<file path="config.mk">
export PLATFORM = asap7
export DESIGN_NAME = fetch_flat
export DESIGN_NICKNAME = d
export VERILOG_FILES = /design/src/rtl/fetch_pkg.sv /design/src/rtl/fetch_if.sv /design/src/rtl/fetch_if_id_reg.sv /design/src/rtl/fetch.sv /design/src/flat_wrapper.sv
export SDC_FILE = /design/constraint.sdc
export NUM_CORES = 1
export LEC_CHECK = 0
export BUFFER_PORTS_ARGS = -buffer_cell BUFx2_ASAP7_75t_R
export CELL_PAD_IN_SITES_DETAIL_PLACEMENT = 0
export CELL_PAD_IN_SITES_GLOBAL_PLACEMENT = 1
export CORE_AREA = 0.8 0.8 35.7 18.5
export CORNER = BC
export CTS_CLUSTER_SIZE = 30
export DETAILED_ROUTE_END_ITERATION = 12
export DIE_AREA = 0 0 36.5 19.3
export GPL_ROUTABILITY_DRIVEN = 0
export PLACE_DENSITY_LB_ADDON = 0.15
export SLEW_MARGIN = 20
export SYNTH_ARGS = -nofsm -noshare
export SYNTH_HDL_FRONTEND = slang
export SYNTH_SLANG_ARGS = --single-unit
</file>
<file path="constraint.sdc">
# times in ps, capacitances in fF
create_clock -name clk -period 410 [get_ports clk]
set_input_delay 20.5 -clock clk [delete_from_list [all_inputs] [get_ports clk]]
set_output_delay 20.5 -clock clk [all_outputs]
set_load 5 [all_outputs]
</file>
<file path="src/rtl/fetch_pkg.sv">
// Shared pipeline definitions for the instruction fetch stage.
// Holds the bubble encoding, the default reset PC and the fetch FSM states.
package fetch_pkg;

  localparam logic [31:0] NOP_INSN     = 32'h0000_0000;
  localparam logic [31:0] RESET_PC_DEF = 32'h0000_0000;

  typedef enum logic [1:0] {
    S_FETCH = 2'd0,
    S_HOLD  = 2'd1,
    S_DROP  = 2'd2
  } fetch_state_e;

endpackage

</file>
<file path="src/rtl/fetch_if.sv">
// Instruction-memory request/acknowledge bus.
// The fetch stage is the master; the memory is the slave.
interface fetch_if;

  logic        imem_req;
  logic [31:0] imem_addr;
  logic        imem_ack;
  logic [31:0] imem_rdata;

  modport master (
    output imem_req,
    output imem_addr,
    input  imem_ack,
    input  imem_rdata
  );

  modport slave (
    input  imem_req,
    input  imem_addr,
    output imem_ack,
    output imem_rdata
  );

endinterface

</file>
<file path="src/rtl/fetch_if_id_reg.sv">
// IF/ID output register: load a new instruction, hold it, or flush to a bubble.
// A flush keeps NPC so the bubble still carries the last known sequential address.
module if_id_reg
  import fetch_pkg::*;
#(
  parameter logic [31:0] NOP = NOP_INSN
) (
  input  logic        clk,
  input  logic        rst,
  input  logic        load,
  input  logic        flush,
  input  logic [31:0] ir_in,
  input  logic [31:0] npc_in,
  output logic [31:0] ir_o,
  output logic [31:0] npc_o,
  output logic        valid_o
);

  logic [31:0] ir_d, ir_q;
  logic [31:0] npc_d, npc_q;
  logic        valid_d, valid_q;

  // Next register contents: flush wins over load, otherwise hold.
  always_comb begin
    ir_d    = ir_q;
    npc_d   = npc_q;
    valid_d = valid_q;
    if (flush) begin
      ir_d    = NOP;
      valid_d = 1'b0;
    end else if (load) begin
      ir_d    = ir_in;
      npc_d   = npc_in;
      valid_d = 1'b1;
    end
  end

  // Register state with asynchronous reset to an empty bubble.
  always_ff @(posedge clk or posedge rst) begin
    if (rst) begin
      ir_q    <= NOP;
      npc_q   <= 32'h0000_0000;
      valid_q <= 1'b0;
    end else begin
      ir_q    <= ir_d;
      npc_q   <= npc_d;
      valid_q <= valid_d;
    end
  end

  assign ir_o    = ir_q;
  assign npc_o   = npc_q;
  assign valid_o = valid_q;

endmodule

</file>
<file path="src/rtl/fetch.sv">
// Instruction fetch stage: pc, one-entry stall buffer and request FSM.
// Bus outputs come only from registers; rdata/stall reach outputs via flops.
module fetch
  import fetch_pkg::*;
#(
  parameter logic [31:0] RESET_PC = RESET_PC_DEF,
  parameter logic [31:0] NOP      = NOP_INSN
) (
  input  logic        clk,
  input  logic        rst,
  fetch_if.master     imem,
  input  logic        stall,
  input  logic        redirect,
  input  logic [31:0] redirect_pc,
  output logic [31:0] NPC_if,
  output logic [31:0] IR_if,
  output logic        valid_if
);

  fetch_state_e state_d, state_q;
  logic [31:0]  pc_d, pc_q;
  logic [31:0]  buf_ir_d, buf_ir_q;
  logic [31:0]  buf_npc_d, buf_npc_q;
  logic [31:0]  drop_addr_d, drop_addr_q;
  logic         req_en_d, req_en_q;

  logic         ack;
  logic         load, flush;
  logic [31:0]  ld_ir, ld_npc;
  logic [31:0]  pc_inc, redir_pc;

  assign pc_inc   = pc_q + 32'd4;
  assign redir_pc = redirect_pc & ~32'h3;

  // Bus drive: no request in HOLD or in the first cycle after reset.
  always_comb begin
    imem.imem_req  = req_en_q && (state_q != S_HOLD);
    imem.imem_addr = (state_q == S_DROP) ? drop_addr_q : pc_q;
  end

  // An ack only counts against a request we actually issued.
  assign ack = imem.imem_ack && imem.imem_req;

  // Next-state, pc, buffer and IF/ID control.
  always_comb begin
    state_d     = state_q;
    pc_d        = pc_q;
    buf_ir_d    = buf_ir_q;
    buf_npc_d   = buf_npc_q;
    drop_addr_d = drop_addr_q;
    req_en_d    = 1'b1;
    load        = 1'b0;
    flush       = 1'b0;
    ld_ir       = imem.imem_rdata;
    ld_npc      = pc_inc;
    if (redirect) begin
      pc_d  = redir_pc;
      flush = 1'b1;
      unique case (state_q)
        S_FETCH: begin
          if (imem.imem_req && !ack) begin
            state_d     = S_DROP;
            drop_addr_d = pc_q;
          end
        end
        S_DROP:  state_d = ack ? S_FETCH : S_DROP;
        default: state_d = S_FETCH;
      endcase
    end else begin
      unique case (state_q)
        S_FETCH: begin
          if (ack) begin
            pc_d = pc_inc;
            if (stall) begin
              buf_ir_d  = imem.imem_rdata;
              buf_npc_d = pc_inc;
              state_d   = S_HOLD;
            end else begin
              load = 1'b1;
            end
          end else if (!stall) begin
            flush = 1'b1;
          end
        end
        S_HOLD: begin
          if (!stall) begin
            load    = 1'b1;
            ld_ir   = buf_ir_q;
            ld_npc  = buf_npc_q;
            state_d = S_FETCH;
          end
        end
        default: begin
          if (ack) state_d = S_FETCH;
          if (!stall) flush = 1'b1;
        end
      endcase
    end
  end

  // State registers; reset abandons any outstanding request.
  always_ff @(posedge clk or posedge rst) begin
    if (rst) begin
      state_q     <= S_FETCH;
      pc_q        <= RESET_PC;
      buf_ir_q    <= NOP;
      buf_npc_q   <= 32'h0000_0000;
      drop_addr_q <= 32'h0000_0000;
      req_en_q    <= 1'b0;
    end else begin
      state_q     <= state_d;
      pc_q        <= pc_d;
      buf_ir_q    <= buf_ir_d;
      buf_npc_q   <= buf_npc_d;
      drop_addr_q <= drop_addr_d;
      req_en_q    <= req_en_d;
    end
  end

  if_id_reg #(.NOP(NOP)) u_if_id (
    .clk     (clk),
    .rst     (rst),
    .load    (load),
    .flush   (flush),
    .ir_in   (ld_ir),
    .npc_in  (ld_npc),
    .ir_o    (IR_if),
    .npc_o   (NPC_if),
    .valid_o (valid_if)
  );

endmodule

</file>
<file path="src/flat_wrapper.sv">
// flat-port wrapper written by rule: the top's interface ports become plain ports
module fetch_flat import fetch_pkg::*;
#(
  parameter logic [31:0] RESET_PC = RESET_PC_DEF,
  parameter logic [31:0] NOP      = NOP_INSN
)
  (clk, rst, stall, redirect, redirect_pc, NPC_if, IR_if, valid_if, imem_imem_req, imem_imem_addr, imem_imem_ack, imem_imem_rdata);
  fetch_if imem_i ();
  input  logic clk;
  input  logic rst;
  input  logic stall;
  input  logic redirect;
  input  logic [31:0] redirect_pc;
  output logic [31:0] NPC_if;
  output logic [31:0] IR_if;
  output logic valid_if;
  output wire logic [$bits(imem_i.imem_req)-1:0] imem_imem_req;
  output wire logic [$bits(imem_i.imem_addr)-1:0] imem_imem_addr;
  input wire logic [$bits(imem_i.imem_ack)-1:0] imem_imem_ack;
  input wire logic [$bits(imem_i.imem_rdata)-1:0] imem_imem_rdata;
  assign imem_imem_req = imem_i.imem_req;
  assign imem_imem_addr = imem_i.imem_addr;
  assign imem_i.imem_ack = imem_imem_ack;
  assign imem_i.imem_rdata = imem_imem_rdata;
  fetch #(.RESET_PC(RESET_PC), .NOP(NOP)) u_core (.clk(clk), .rst(rst), .imem(imem_i), .stall(stall), .redirect(redirect), .redirect_pc(redirect_pc), .NPC_if(NPC_if), .IR_if(IR_if), .valid_if(valid_if));
endmodule
</file>
==> flow_metrics.env <==
export IMPL_synth_async_reset_ratio=1.000
export IMPL_yosys_warnings=1
export IMPL_post_place_ws_ps=87.78
export IMPL_vias=11390
export IMPL_clk_pin_slew_ps=13
export IMPL_insertion_delay_ps=65
export IMPL_avgSynthCellArea_um2=0.1473
export IMPL_rr_startpoint="u_core.pc_q[2]"
export IMPL_setup_viol=0
export IMPL_postCtsSetupRepairBufs=0
export IMPL_rr_worst_depth=7
export IMPL_num_fill_cells=2999
export IMPL_ir_drop_v=0.003218
export IMPL_drc_errors=0
export IMPL_clock_path_buffers=2
export IMPL_cp_data_arrival_time_ps=388
export IMPL_clkSinkCount=192
export IMPL_track_usage=0.07122
export IMPL_rsz0062_at_grt="false"
export IMPL_intPower_w=0.001695
export IMPL_comb_power_share=0.299
export IMPL_p_leak_nw=92.27
export IMPL_finalNetCount=1555
export IMPL_port_buffer_count=162
export IMPL_overflow=0
export IMPL_seq_area_um2=72.78
export IMPL_netlist_instances=986
export IMPL_drv_slew=0
export IMPL_area_delta_synth_final_pct=29.40
export IMPL_synthFlopType="DFFASRHQNx1"
export IMPL_end_kind="flop"
export IMPL_drt_pass1_iterations=3
export IMPL_ctsRootBufferMaster="BUFx8"
export IMPL_total_power_w=0.002537
export IMPL_diodes=0
export IMPL_seqPwrFrac=0.387
export IMPL_drt_initial_drc_count=202
export IMPL_pwr_share_clk=0.314
export IMPL_via_per_inst=6.850
export IMPL_wl_per_cell_um=2.458
export IMPL_path_class="flop to flop"
export IMPL_p_sw_frac=0.3319
export IMPL_hp_class="input pin to async pin"
export IMPL_crit_end="u_core.pc_q[28]"
export IMPL_dp_cells=1443
export IMPL_cpPeakStageDelay_ps=66
export IMPL_die_h_um=19.30
export IMPL_worst_path_most_repeated_cell="OR5x1"
export IMPL_power_density_nw_per_um2=13500
export IMPL_multiInputGateArea_um2=62.02
export IMPL_worstPathMaxFanout=12
export IMPL_syn_area_um2=145.2
export IMPL_critPathLaunchType="flop"
export IMPL_cp_required_ps=466
export IMPL_m4_length_um=234
export IMPL_cp_slowest_cell="DFFASRHQNx1"
export IMPL_relSlewSlack=0.6195
export IMPL_fin_crit_ps=332.3
export IMPL_tightest_slew_ps=121.8
export IMPL_grt_max_degree=57
export IMPL_die_w_um=36.50
export IMPL_cts_buffers=17
export IMPL_coreArea_um2=612.2
export IMPL_wl_m3_mm=1.783
export IMPL_grt_pass1_vias=10520
export IMPL_hold_viol_final=0
export IMPL_cap_violations=0
export IMPL_drive_gt1_frac=0.3716
export IMPL_dieArea_um2=704.5
export IMPL_initial_core_util=0.2372
export IMPL_rows=65
export IMPL_crit_chain="OR5x1 > OR5x1 > OR4x1 > OR3x1 > AND3x1 > AO222x2 > BUFx2"
export IMPL_fin_skew_ps=9.789
export IMPL_ant_nets=0
export IMPL_grt_pass1_wl_mm=6.108
export IMPL_worst_slack_ps=77.70
export IMPL_fin_crit_sh=0.8105
export IMPL_cts_tree="built"
export IMPL_hold_buffers=185
export IMPL_htreeDepth=4
export IMPL_cts_resized=0
export IMPL_regToRegSetupSlack_ps=78
export IMPL_routed_wl_mm=4.086
export IMPL_place_hpwl_mm=2.794
export IMPL_setup_tns_ps=0
export IMPL_r2r_end="u_core.pc_q[28]"
export IMPL_critical_path_startpoint="u_core.pc_q[2]"
export IMPL_status="complete, no violations"
export IMPL_fmax_ghz=3.009
export IMPL_io_pins=167
export IMPL_fin_cells=1662
export IMPL_ys_ff_latch=192
export IMPL_wl_m2_mm=1.932
export IMPL_power_switching_w=0.0008420
export IMPL_synth_cell_types=33
export IMPL_ys_seq_area_frac=0.5012
## cells in the final DEF (no fill, tap or decap), types with 32 or more instances in the layout
cell type / count
NOR2x1: 91
AOI21x1: 59
AND3x1: 42
TIEHIx1: 193
AND2x2: 35
DFFASRHQNx1: 192
AO32x1: 32
AO21x1: 120
INVx1: 87
BUFx2: 351
OR3x1: 36
OA21x2: 52
## through the flow
stage	hold slack [ps]	cell area [um^2]	utilization
5_1_grt	0.2982	187.9	0.3070
3_3_place_gp	33.78	166.6	0.2721
4_1_cts	0.6589	187.5	0.3063
2_1_floorplan	20.98	153.7	-
6_report	2.280	187.9	0.3070
3_5_place_dp	34.16	166.6	0.2721
## power by group through the flow
stage          registers (W)  logic [W]  clock network, W
3_3_place_gp        0.000996   0.000689                 0
5_1_grt             0.000993   0.000801          0.000836
6_report            0.000982   0.000758          0.000797
4_1_cts             0.000983   0.000767          0.000813
3_5_place_dp        0.000995   0.000690                 0
2_1_floorplan       0.000975   0.000558                 0
## area by class of cell
cell class / instances / share of cell area
inverter: 89 / 0.02095
tap: 163 / 0.02529
timing repair buffer: 376 / 0.1514
sequential: 192 / 0.3873
clock buffer: 27 / 0.03716
tie: 195 / 0.04538
clock inverter: 5 / 0.002483
multi-input combinational: 615 / 0.3300
## how the worst min path moves through the flow
stage                                from                  endpoint  slack, ps  depth (start not counted)
final                                 rst  u_core.u_if_id.npc_o[12]          2                          5
after global routing                  rst  u_core.u_if_id.npc_o[12]        0.3                          5
after CTS                 redirect_pc[20]           u_core.pc_q[20]        0.7                          5
after detailed placement  redirect_pc[31]           u_core.pc_q[31]         34                          3
after global placement    redirect_pc[31]           u_core.pc_q[31]         34                          3
after floorplan           redirect_pc[31]           u_core.pc_q[31]         21                          2
## synthesized netlist by cell type (15+ instances only)
library cell | number | area [um^2]
DFFASRHQNx1 | 192 | 72.78
INVx1 | 89 | 3.893
XOR2x2 | 15 | 2.406
AO21x1 | 120 | 10.50
BUFx2 | 82 | 5.978
AO32x1 | 32 | 3.732
AND2x2 | 35 | 3.062
OR3x1 | 36 | 3.149
AND3x1 | 42 | 3.674
NAND2x1 | 30 | 2.624
OAI21x1 | 24 | 2.799
AOI21x1 | 59 | 6.882
OA21x2 | 52 | 5.307
NOR2x1 | 93 | 8.136
## critical path: cells and delay by family, from the launching register on
kind / cells / cell delay [ps]
buffers and inverters: 1 / 14
AOI/OAI and AO/OA: 1 / 29
DFF: 1 / 66
and+or+nand+nor: 5 / 208
## kinds of logic after synthesis
family | after synthesis | share of synthesized area
xor+xnor | 29 | 0.03202
flops | 192 | 0.5012
compound gates | 318 | 0.2302
other cells | 2 | 0.0006023
buf+inv | 177 | 0.07198
simple gates | 268 | 0.1640
## sequential cells by signal (all words and copies together), names as in the netlist
name	count
u_core.buf_npc_q	32
u_core.u_if_id.npc_o	32
u_core.buf_ir_q	32
u_core.u_if_id.valid_o	1
u_core.u_if_id.ir_o	32
u_core.pc_q	30
u_core.drop_addr_q	30
u_core.state_q	2
u_core.req_en_q	1
## routing by layer
metal,share of wire,vias to the layer above,track usage
M6,0,0,0
M1,-,4133,-
M3,0.44,525,0.1279
M7,0,-,0
M5,0.033,0,0.01816
M4,0.057,144,0.02093
M2,0.47,6583,0.1822
Power figures use the tool's default switching activity.
